[config.mk]
export PLATFORM = asap7
export DESIGN_NAME = irq_ctrl
export DESIGN_NICKNAME = d
export VERILOG_FILES = /design/src/rtl/irq_ctrl_pkg.sv /design/src/rtl/irq_prio_enc.sv /design/src/rtl/irq_ctrl.sv
export SDC_FILE = /design/constraint.sdc
export NUM_CORES = 1
export LEC_CHECK = 0
export CELL_PAD_IN_SITES_DETAIL_PLACEMENT = 1
export CELL_PAD_IN_SITES_GLOBAL_PLACEMENT = 2
export CORE_MARGIN = 1.2
export CORE_UTILIZATION = 40
export CORNER = BC
export CTS_BUF_LIST = BUFx8_ASAP7_75t_R BUFx16f_ASAP7_75t_R
export CTS_CLUSTER_DIAMETER = 15
export CTS_CLUSTER_SIZE = 16
export DETAILED_ROUTE_END_ITERATION = 6
export DONT_BUFFER_PORTS = 1
export PLACE_DENSITY = 0.86
export SYNTH_ARGS = -nofsm -noshare
export SYNTH_HDL_FRONTEND = slang
export SYNTH_HIERARCHICAL = 1
export SYNTH_MINIMUM_KEEP_SIZE = 0
export SYNTH_SLANG_ARGS = --single-unit
[constraint.sdc]
# times in ps, capacitances in fF
create_clock -name clk_i -period 280 [get_ports clk_i]
set_clock_uncertainty 10 [all_clocks]
set_input_delay 56 -clock clk_i [delete_from_list [all_inputs] [get_ports clk_i]]
set_output_delay 56 -clock clk_i [all_outputs]
set_load 2 [all_outputs]
[src/rtl/irq_ctrl_pkg.sv]
// Shared definitions for the irq_ctrl interrupt controller: register offsets,
// FSM state encoding and a small index-to-one-hot helper.
package irq_ctrl_pkg;

  localparam logic [1:0] OFF_PEND = 2'd0;
  localparam logic [1:0] OFF_MASK = 2'd1;
  localparam logic [1:0] OFF_VEC  = 2'd2;
  localparam logic [1:0] OFF_ACK  = 2'd3;

  typedef enum logic [1:0] {
    IDLE   = 2'd0,
    ASSERT = 2'd1,
    GAP    = 2'd2
  } irq_state_e;

  function automatic logic [7:0] idx_onehot(input logic [2:0] idx);
    return 8'd1 << idx;
  endfunction

endpackage

[src/rtl/irq_prio_enc.sv]
// Combinational lowest-index-first priority encoder over 8 requests.
module irq_prio_enc (
  input  logic [7:0] req_i,
  output logic [2:0] idx_o,
  output logic       valid_o
);

  // Scan from the top down so the lowest set index wins.
  always_comb begin
    idx_o   = 3'd0;
    valid_o = |req_i;
    for (int i = 7; i >= 0; i--) begin
      if (req_i[i]) begin
        idx_o = 3'(i);
      end else begin
        idx_o = idx_o;
      end
    end
  end

endmodule

[src/rtl/irq_ctrl.sv]
// 8-source edge-triggered interrupt controller with PEND/MASK/VEC/ACK I/O registers.
// Optional macro IRQ_CTRL_SYNC_EN adds a 2-flop synchronizer on each source.
module irq_ctrl
  import irq_ctrl_pkg::*;
#(
  parameter logic [7:0] BASE_ADDR = 8'hF0
) (
  input  logic       clk_i,
  input  logic       rst_i,
  input  logic [7:0] src_i,
  input  logic [7:0] io_addr_i,
  input  logic [7:0] io_data_i,
  input  logic       io_we_i,
  output logic [7:0] io_data_o,
  output logic       irq_o
);

  logic [7:0] src_s, edge_s, clr_s, off_s, req_s, rdata_s;
  logic [7:0] prev_q, pend_q, pend_d, mask_q, mask_d;
  logic [2:0] idx_q, idx_d, enc_idx_s;
  logic       first_q, act_q, act_d, irq_q, irq_d;
  logic       hit_s, wr_s, ack_s, enc_valid_s;
  irq_state_e state_q, state_d;

`ifdef IRQ_CTRL_SYNC_EN
  logic [7:0] sync1_q, sync2_q;

  // Free-running so a source held high through reset is already settled at release.
  always_ff @(posedge clk_i) begin
    sync1_q <= src_i;
    sync2_q <= sync1_q;
  end

  assign src_s = sync2_q;
`else
  assign src_s = src_i;
`endif

  assign off_s  = io_addr_i - BASE_ADDR;
  assign hit_s  = (off_s < 8'd4);
  assign wr_s   = io_we_i && hit_s;
  assign ack_s  = wr_s && (off_s[1:0] == OFF_ACK) && (state_q == ASSERT);
  // first_q suppresses detection on the cycle after reset so held-high sources count as old.
  assign edge_s = src_s & ~prev_q & ~{8{first_q}};
  assign req_s  = pend_q & mask_q;

  irq_prio_enc u_prio (
    .req_i   (req_s),
    .idx_o   (enc_idx_s),
    .valid_o (enc_valid_s)
  );

  // PEND/MASK next state; a new edge beats any clear on the same bit.
  always_comb begin
    clr_s  = 8'h00;
    mask_d = mask_q;
    if (wr_s && (off_s[1:0] == OFF_PEND)) begin
      clr_s = io_data_i;
    end else begin
      clr_s = 8'h00;
    end
    if (ack_s) begin
      clr_s = clr_s | idx_onehot(idx_q);
    end else begin
      clr_s = clr_s;
    end
    if (wr_s && (off_s[1:0] == OFF_MASK)) begin
      mask_d = io_data_i;
    end else begin
      mask_d = mask_q;
    end
    pend_d = (pend_q & ~clr_s) | edge_s;
  end

  // Request FSM; irq_o follows ASSERT one cycle late and drops on the ACK edge.
  always_comb begin
    state_d = state_q;
    idx_d   = idx_q;
    act_d   = act_q;
    irq_d   = 1'b0;
    case (state_q)
      IDLE: begin
        if (enc_valid_s) begin
          state_d = ASSERT;
          idx_d   = enc_idx_s;
          act_d   = 1'b1;
        end else begin
          state_d = IDLE;
        end
      end
      ASSERT: begin
        irq_d = !ack_s;
        if (ack_s) begin
          state_d = GAP;
          act_d   = 1'b0;
        end else begin
          state_d = ASSERT;
        end
      end
      GAP:     state_d = IDLE;
      default: state_d = IDLE;
    endcase
  end

  // State and register update with synchronous reset.
  always_ff @(posedge clk_i) begin
    if (rst_i) begin
      prev_q  <= 8'h00;
      first_q <= 1'b1;
      pend_q  <= 8'h00;
      mask_q  <= 8'h00;
      idx_q   <= 3'd0;
      act_q   <= 1'b0;
      irq_q   <= 1'b0;
      state_q <= IDLE;
    end else begin
      prev_q  <= src_s;
      first_q <= 1'b0;
      pend_q  <= pend_d;
      mask_q  <= mask_d;
      idx_q   <= idx_d;
      act_q   <= act_d;
      irq_q   <= irq_d;
      state_q <= state_d;
    end
  end

  // Combinational read mux; ACK and undecoded addresses read as zero.
  always_comb begin
    rdata_s = 8'h00;
    if (hit_s) begin
      case (off_s[1:0])
        OFF_PEND: rdata_s = pend_q;
        OFF_MASK: rdata_s = mask_q;
        OFF_VEC:  rdata_s = {act_q, 4'b0000, idx_q};
        default:  rdata_s = 8'h00;
      endcase
    end else begin
      rdata_s = 8'h00;
    end
  end

  assign io_data_o = rdata_s;
  assign irq_o     = irq_q;

endmodule

==> results.sh, run 1 <==
export IMPL_maxCapViolCount=0
export IMPL_clk_pin_slew_ps=11
export IMPL_routabilityCongestion=0.583
export IMPL_cts_htree_levels=2
export IMPL_syn2layout_area_growth_pct=10.4
export IMPL_dr_pass1_iters=3
export IMPL_synthDistinctLibCells=27
export IMPL_ant_nets=0
export IMPL_drtIter0Drc=39
export IMPL_initial_core_util=0.414
export IMPL_vias=1653
export IMPL_fmax_mhz=4670
export IMPL_grt_max_degree=31
export IMPL_wirelength_um=525
export IMPL_syn_cell_area_um2=24.2
export IMPL_track_usage=0.0650
export IMPL_die_area_um2=103
export IMPL_ys_ff_latch=32
export IMPL_worstSetupEndpointType="primary output"
export IMPL_finalInstanceArea_um2=26.7
export IMPL_clk_latency_ps=36
export IMPL_cp_start_kind="register"
export IMPL_worstSetupStartpoint="mask_q[2]"
export IMPL_rows=28
export IMPL_timing_final_crit_share=0.764
export IMPL_grt_pass1_vias=1600
export IMPL_fin_total_pwr_uw=394
export IMPL_syn_avg_cell_area_um2=0.135
export IMPL_relSlewSlack=0.576
export IMPL_core_um2=58.4
export IMPL_setup_tns_ps=0
export IMPL_power_density_nw_per_um2=14800
export IMPL_outcome="completed"
export IMPL_cts_tree="done"
export IMPL_pin_count=36
export IMPL_hp_class="in -> reg"
export IMPL_portBuffers=0
export IMPL_tightest_slew_ps=136
export IMPL_crit_arrival_ps=148
export IMPL_antennaDiodeCount=0
export IMPL_clockBufferDepth=2
export IMPL_dpl_hpwl_um=407
export IMPL_ys_seq_area_frac=0.386
export IMPL_grt_overflow=0
export IMPL_synth_fp_nets=206
export IMPL_setup_violations_final=0
export IMPL_fp_dieH_um=10.2
export IMPL_max_vdd_ir_drop_uv=3620
export IMPL_yosys_warnings=33
export IMPL_cts_root_buf="BUFx8"
export IMPL_drive_above_1_share=0.363
export IMPL_timing_worst_setup_path_type="reg -> out"
export IMPL_hold_start="rst_i"
export IMPL_rr_startpoint="mask_q[4]"
export IMPL_cts_sinks=32
export IMPL_drc=0
export IMPL_rr_worst_depth=6
export IMPL_cts_setup_buffers=0
export IMPL_ctsHoldBuffers=1
export IMPL_post_dp_cell_area_um2=25.3
export IMPL_slew_viol_final=0
export IMPL_fin_nets=208
export IMPL_viasPerCell=6.95
export IMPL_min_period_ps=214
export IMPL_cp_required_ps=214
export IMPL_die_w_um=10.2
export IMPL_grt_pass1_wl_um=817
export IMPL_rsz0062_at_grt="no"
export IMPL_leakagePower_nw=16.3
export IMPL_syn_inst=179
export IMPL_wire_per_inst_um=2.21
export IMPL_min_path_cells=1
export IMPL_ctsResizeCount=0
export IMPL_cp_max_fo=3
export IMPL_timing_final_hold_violations=0
export IMPL_cts_inserted_buffers=5
[power breakdown]
part	switching, mW	total [mW]	leakage (nW)	internal (mW)
combinational	0.0111	0.0244	9.93	0.0133
sequential	0.00492	0.183	5.20	0.178
clock	0.0707	0.187	1.19	0.116
[critical path: stages, from the launching register on]
cell,delay [ps]
DFFHQNx1,44
AND2x2,21
AO21x1,18
OAI22x1,10
AND2x2,19
[stage by stage]
| step | hold WS, ps | util | std cells | setup WS (ps) |
|---|---|---|---|---|
| floorplan | 36.1 | - | 179 | 75.1 |
| global placement | 37.0 | 0.433 | 229 | 73.3 |
| detailed placement | 37.0 | 0.433 | 229 | 68.9 |
| CTS | 5.05 | 0.457 | 238 | 65.8 |
| global route | 4.54 | 0.457 | 238 | 61.5 |
| finish | 5.01 | 0.457 | 238 | 66.0 |
[cell families after synthesis]
logic type / share of synthesized area
DFF: 0.386
and+or+nand+nor: 0.319
AOI/OAI and AO/OA: 0.240
buffers and inverters: 0.0549
[cell usage in the layout, fill, tap and decap left out, types with 3 or more instances in the layout]
cell type   n
AND2x2     19
AND3x1     16
AND4x2      3
AO21x1      5
AOI221x1    8
BUFx8       5
DFFHQNx1   32
INVx1      18
NAND2x1    13
NOR2x1     13
OA211x2    16
OA21x2     11
OAI22x1     4
OR2x2       4
[sequential cells by signal, indices dropped and copies added, names as in the netlist]
name	count
mask_q	8
pend_q	8
idx_q	3
irq_o	1
first_q	1
prev_q	8
state_q	2
act_q	1
[final cells by class]
| class | count | area [um^2] |
|---|---|---|
| sequential | 32 | 9.33 |
| clock buffer | 6 | 1.20 |
| inverter | 18 | 0.802 |
| fill | 380 | 31.7 |
| timing repair buffer | 1 | 0.0729 |
| tap | 56 | 1.63 |
| clock inverter | 2 | 0.146 |
| multi-input combinational | 123 | 13.5 |
[path summary, 6_finish.rpt]
check | slack, ps | endpoint
worst max-delay path | 66 | io_data_o[2]
worst max register to register | 71 | idx_q[1]
worst min-delay path | 5 | act_q
worst min register to register | 38 | pend_q[1]
[layer usage]
| metal | global-route usage | routed length (um) |
|---|---|---|
| M5 | 0.0271 | 37 |
| M6 | 0 | 0 |
| M3 | 0.130 | 250 |
| M7 | 0 | 0 |
| M4 | 0.0280 | 48 |
| M2 | 0.132 | 188 |
[synth_stat cells]
cell type / n / area, um^2
BUFx6f: 1 / 0.146
INVx2: 1 / 0.0583
OR4x1: 1 / 0.102
NOR3x2: 1 / 0.292
OA211x2: 16 / 1.87
OR2x2: 4 / 0.350
AO21x1: 5 / 0.437
AO221x1: 1 / 0.146
NOR2x1: 13 / 1.14
AND4x1: 1 / 0.102
OA21x2: 11 / 1.12
AND5x1: 2 / 0.233
BUFx2: 4 / 0.292
AND3x1: 16 / 1.40
INVx1: 17 / 0.744
OAI22x1: 4 / 0.583
OR4x2: 1 / 0.117
NAND2x1: 13 / 1.14
BUFx3: 1 / 0.0875
AND4x2: 3 / 0.350
OR3x1: 1 / 0.0875
NAND3x1: 1 / 0.160
AOI221x1: 8 / 1.63
AND2x2: 19 / 1.66
AND5x2: 1 / 0.292
NAND3x2: 1 / 0.292
DFFHQNx1: 32 / 9.33
No activity file was read; power rests on OpenSTA's default activity.
==> run 2, diff against run 1 <==
- clock period: 280 -> 210 ps (I/O delays scaled with it)
==> run 2 against run 1 <==
Design area grew 5.1%. Power grew 24%. Final cell count grew 8.4%. Clock-buffer cell count shrank 1. First-iteration DRC count shrank 26%. Clock power grew 11%. Combinational power grew 68%. Critical path depth grew 1. Largest cell class unchanged. Flip-flop and latch count is the same.
==> results.sh, run 2 (synthesized netlist as in run 1, its figures left out) <==
export IMPL_setup_violations_final=0
export IMPL_drive_above_1_share=0.431
export IMPL_relSlewSlack=0.656
export IMPL_grt_pass1_vias=1724
export IMPL_slew_viol_final=0
export IMPL_final_common_cell="DFFHQNx1"
export IMPL_outcome="completed"
export IMPL_die_area_um2=103
export IMPL_fmax_mhz=4850
export IMPL_grt_util_m2=0.126
export IMPL_rsz0062_at_grt="no"
export IMPL_cts_tree="done"
export IMPL_clk_latency_ps=36
export IMPL_dpl_hpwl_um=421
export IMPL_cts_root_buf="BUFx8"
export IMPL_cts_htree_levels=2
export IMPL_clockBufferDepth=2
export IMPL_hp_class="in -> reg"
export IMPL_die_w_um=10.2
export IMPL_cp_start_kind="register"
export IMPL_worstSetupStartpoint="mask_q[7]"
export IMPL_portBuffers=0
export IMPL_crit_end="io_data_o[7]"
export IMPL_slowest_delay_ps=38
export IMPL_grt_max_degree=25
export IMPL_ctsResizeCount=0
export IMPL_r2r_end="idx_q[1]"
export IMPL_initial_core_util=0.414
export IMPL_track_usage=0.0646
export IMPL_r2r_setup_slack_ps=8
export IMPL_routabilityCongestion=0.602
export IMPL_viasPerCell=6.66
export IMPL_core_um2=58.4
export IMPL_clk_pin_slew_ps=12
export IMPL_drc=0
export IMPL_grt_pass1_wl_um=823
export IMPL_grt_overflow=0
export IMPL_post_dp_cell_area_um2=26.1
export IMPL_maxCapViolCount=0
export IMPL_cts_sinks=32
export IMPL_rows=28
export IMPL_wire_per_inst_um=2.07
export IMPL_rr_worst_depth=7
export IMPL_crit_path_frequent_cell="AND2x2"
export IMPL_drtIter0Drc=29
export IMPL_crit_arrival_ps=154
export IMPL_timing_final_crit_share=0.982
export IMPL_rr_startpoint="mask_q[7]"
export IMPL_cp_required_ps=158
export IMPL_worstSetupEndpointType="primary output"
export IMPL_setup_tns_ps=0
export IMPL_cp_max_fo=2
export IMPL_slowest_stage="DFFHQNx1"
export IMPL_layout_setup_ws_ps=3.77
export IMPL_top_regs="mask_q (8), pend_q (8), prev_q (8)"
export IMPL_power_density_nw_per_um2=17500
export IMPL_leakagePower_nw=17.8
export IMPL_syn2layout_area_growth_pct=16.1
export IMPL_pin_count=36
export IMPL_fin_nets=228
export IMPL_cts_inserted_buffers=5
export IMPL_min_period_ps=206
export IMPL_num_fill_cells=397
export IMPL_tightest_slew_ps=110
export IMPL_timing_worst_setup_path_type="reg -> out"
export IMPL_max_vdd_ir_drop_uv=4870
export IMPL_ant_nets=0
export IMPL_dr_pass1_iters=3
export IMPL_vias=1718
export IMPL_final_cell_mix="32 x DFFHQNx1, 19 x AND2x2, 17 x INVx1"
export IMPL_grt_busiest_layer="M3"
export IMPL_pre_cts_ws_ps=8.83
export IMPL_fin_util=0.481
export IMPL_finalInstanceArea_um2=28.1
export IMPL_gr_usage_m3=0.134
export IMPL_m4_usage=0.0280
export IMPL_fp_dieH_um=10.2
export IMPL_wirelength_um=534
export IMPL_antennaDiodeCount=0
export IMPL_crit_chain="BUFx3 -> AND2x2 -> AO21x1 -> OAI22x1 -> AND2x2"
export IMPL_timing_final_hold_violations=0
==> run 2: cell types whose count changed in the layout (fill, tap and decap cells not counted) <==
cell / before / now
INVx2: 1 / 3
BUFx16f: 1 / 0
BUFx2: 1 / 10
INVx1: 18 / 17
BUFx3: 0 / 11
==> run 2: metrics by stage <==
stage | hold slack, ps | cells | power [mW]
6_report | 4.52 | 258 | 0.491
5_1_grt | 3.87 | 258 | 0.501
4_1_cts | 4.83 | 257 | 0.492
3_5_place_dp | 23.0 | 239 | 0.286
3_3_place_gp | 23.0 | 239 | 0.286
2_1_floorplan | 22.8 | 179 | 0.284
==> run 2: layout make-up <==
type	instances	area, um^2	area share
well taps	56	1.63	0.0582
clock buffers	5	0.875	0.0312
repair buffers	21	1.69	0.0603
multi-input cells	123	13.5	0.481
inverters	18	0.802	0.0286
clock inverters	3	0.219	0.00780
flip-flops and latches	32	9.33	0.333
==> run 2: critical path: cells and delay by family, from the launching register on <==
kind,cells,cell delay (ps)
buffers and inverters,1,17
flip-flops,1,38
AND/OR/NAND/NOR,2,35
AO/OA/AOI/OAI,2,28
==> run 2: worst min-delay path by stage <==
stage / from / to / slack (ps) / cells after the start
2_1_floorplan: rst_i / first_q / 23 / 0
3_3_place_gp: rst_i / first_q / 23 / 0
3_5_place_dp: rst_i / first_q / 23 / 0
4_1_cts: io_data_i[4] / mask_q[4] / 5 / 1
5_1_grt: io_data_i[4] / mask_q[4] / 4 / 1
6_report: io_data_i[4] / mask_q[4] / 5 / 1
==> run 2: repair_timing <==
action | in CTS | in global routing
hold buffers | 10 | 0
setup buffers | 0 | 1
endpoints found under the hold margin | 10 | 0
setup endpoints to repair | 0 | 1
==> run 2: metal layers <==
| layer | vias up | wire (um) | share of wire |
|---|---|---|---|
| M1 | 678 | - | - |
| M2 | 890 | 185 | 0.35 |
| M3 | 121 | 256 | 0.48 |
| M4 | 29 | 54 | 0.10 |
| M5 | 0 | 37 | 0.069 |
| M6 | 0 | 0 | 0 |
| M7 | - | 0 | 0 |
==> run 2: power by group <==
part	switching, mW	internal, mW	leakage, nW	total (mW)
clock	0.0923	0.114	0.908	0.207
sequential	0.00563	0.237	5.20	0.243
combinational	0.0177	0.0232	11.7	0.0409
total	0.116	0.375	17.8	0.491
==> run 3, diff against run 2 <==
- CELL_PAD_IN_SITES_GLOBAL_PLACEMENT: 2 -> 1
- CORE_UTILIZATION: 40 -> 49
- CTS_CLUSTER_DIAMETER: 15 -> 20
- REMOVE_ABC_BUFFERS: unset -> 1
==> run 3 against run 2 <==
Sequential power about the same. Global-route usage grew 1.2 points. Power is 1.1% higher. Flip-flop and latch count unchanged. First-iteration DRC count grew 76%. Largest cell class unchanged.
==> results.sh, run 3 (synthesized netlist as in run 1, its figures left out) <==
export IMPL_setup_tns_ps=0
export IMPL_finalInstanceArea_um2=27.6
export IMPL_post_dp_cell_area_um2=25.8
export IMPL_setup_violations_final=0
export IMPL_cts_tree="done"
export IMPL_power_frac_comb=0.080
export IMPL_timing_worst_setup_path_type="reg -> reg"
export IMPL_crit_chain="NOR2x1 -> OR4x1 -> OR4x2 -> NAND3x1 -> OR2x2 -> OA211x2"
export IMPL_initial_core_util=0.514
export IMPL_drive_above_1_share=0.409
export IMPL_crit_arrival_ps=219
export IMPL_pre_cts_ws_ps=5.43
export IMPL_cts_inserted_buffers=5
export IMPL_power_share_clock=0.428
export IMPL_dr_wl_m4_um=48
export IMPL_wire_per_inst_um=2.10
export IMPL_routedLengthm2_um=185
export IMPL_clk_pin_slew_ps=11
export IMPL_grt_pass1_wl_um=840
export IMPL_final_cells=248
export IMPL_dr_pass1_iters=3
export IMPL_fin_nets=224
export IMPL_clk_latency_ps=35
export IMPL_ctsHoldBuffers=10
export IMPL_pin_count=36
export IMPL_cp_max_fo=5
export IMPL_max_vdd_ir_drop_uv=3940
export IMPL_place_inst=230
export IMPL_route_m3_wl_um=263
export IMPL_timing_final_crit_share=0.961
export IMPL_core_um2=47.0
export IMPL_grt_overflow=0
export IMPL_grt_max_degree=19
export IMPL_ant_nets=0
export IMPL_die_w_um=9.42
export IMPL_slew_viol_final=0
export IMPL_fp_dieH_um=9.42
export IMPL_rsz0062_at_grt="no"
export IMPL_rows=25
export IMPL_final_common_cell="DFFHQNx1"
export IMPL_drtIter0Drc=51
export IMPL_cp_num_buf_inv=0
export IMPL_antennaDiodeCount=0
export IMPL_portBuffers=0
export IMPL_cts_sinks=32
export IMPL_final_cell_mix="32 x DFFHQNx1, 19 x INVx1, 19 x AND2x2"
export IMPL_layout_setup_ws_ps=8.17
export IMPL_wirelength_um=521
export IMPL_drc=0
export IMPL_viasPerCell=6.90
export IMPL_seq_area_um2=9.33
export IMPL_worstSetupEndpointType="register"
export IMPL_clockBufferDepth=2
export IMPL_ctsResizeCount=0
export IMPL_dpl_hpwl_um=403
export IMPL_timing_final_hold_violations=0
export IMPL_multiInputGateArea_um2=13.5
export IMPL_slowest_delay_ps=44
export IMPL_vias=1711
export IMPL_routabilityCongestion=0.488
export IMPL_num_fill_cells=337
export IMPL_sw_frac_of_total=0.211
export IMPL_track_usage=0.0770
export IMPL_cts_root_buf="BUFx8"
export IMPL_cts_htree_levels=2
export IMPL_syn2layout_area_growth_pct=14.4
export IMPL_top_regs="mask_q (8), pend_q (8), prev_q (8)"
export IMPL_maxCapViolCount=0
export IMPL_die_area_um2=88.8
export IMPL_grt_pass1_vias=1753
export IMPL_cp_required_ps=227
export IMPL_outcome="completed"
export IMPL_fmax_mhz=4950
export IMPL_power_density_nw_per_um2=18000
export IMPL_cts_setup_buffers=0
export IMPL_path_delay_family="simple AND/OR/NAND/NOR gates"
export IMPL_internal_power_uw=391
export IMPL_switching_power_uw=105
export IMPL_min_period_ps=202
export IMPL_p_seq_frac=0.491
export IMPL_cp_start_kind="register"
export IMPL_slowest_stage="DFFHQNx1"
export IMPL_leakagePower_nw=17.4
export IMPL_tightest_slew_ps=63.9
export IMPL_hp_class="in -> reg"
export IMPL_relSlewSlack=0.800
## run 3: changes by cell type in the layout (fill, tap and decap cells not counted)
cell    change
INVx1       +2
BUFx6f      +1
BUFx8       +1
INVx2       -2
BUFx3       -5
INVx5       -1
## run 3: final timing paths
kind	end	start	slack (ps)	cells past startpoint
worst max-delay path	idx_q[1]	mask_q[7]	8	6
worst max register to register	idx_q[1]	mask_q[7]	8	6
worst min-delay path	mask_q[1]	io_data_i[1]	5	1
worst min register to register	pend_q[0]	prev_q[0]	38	2
## run 3: layout make-up
class | count | share of cell area
Multi-Input combinational cell | 123 | 0.489
Sequential cell | 32 | 0.338
Tap cell | 50 | 0.0528
Timing Repair Buffer | 17 | 0.0507
Clock buffer | 6 | 0.0380
Inverter | 18 | 0.0290
Clock inverter | 2 | 0.00317
## run 3: per-layer routing
metal,vias up,GRT usage,share of wire
M5,0,0.0284,0.044
M7,-,0,0
M3,86,0.161,0.50
M6,0,0,0
M2,927,0.145,0.36
M1,670,-,-
M4,28,0.0380,0.092
## run 3: power by group through the flow
stage	combinational, mW	clock, mW	sequential [mW]
5_1_grt	0.0419	0.222	0.244
4_1_cts	0.0398	0.213	0.244
3_5_place_dp	0.0354	0	0.250
6_report	0.0399	0.212	0.244
2_1_floorplan	0.0294	0	0.250
3_3_place_gp	0.0349	0	0.250
## run 3: worst register-to-register path: stages, from the launching register on
cell	delay [ps]
DFFHQNx1	44
NOR2x1	17
OR4x1	30
OR4x2	34
NAND3x1	21
OR2x2	19
OA211x2	19
## run 3: per-stage QoR
| stage | total power, mW | utilization | hold slack [ps] |
|---|---|---|---|
| after global placement | 0.285 | 0.548 | 23.0 |
| after CTS | 0.497 | 0.588 | 5.23 |
| after global routing | 0.508 | 0.588 | 3.70 |
| after detailed placement | 0.286 | 0.548 | 23.0 |
| after floorplan | 0.279 | - | 22.8 |
| final | 0.496 | 0.588 | 5.23 |
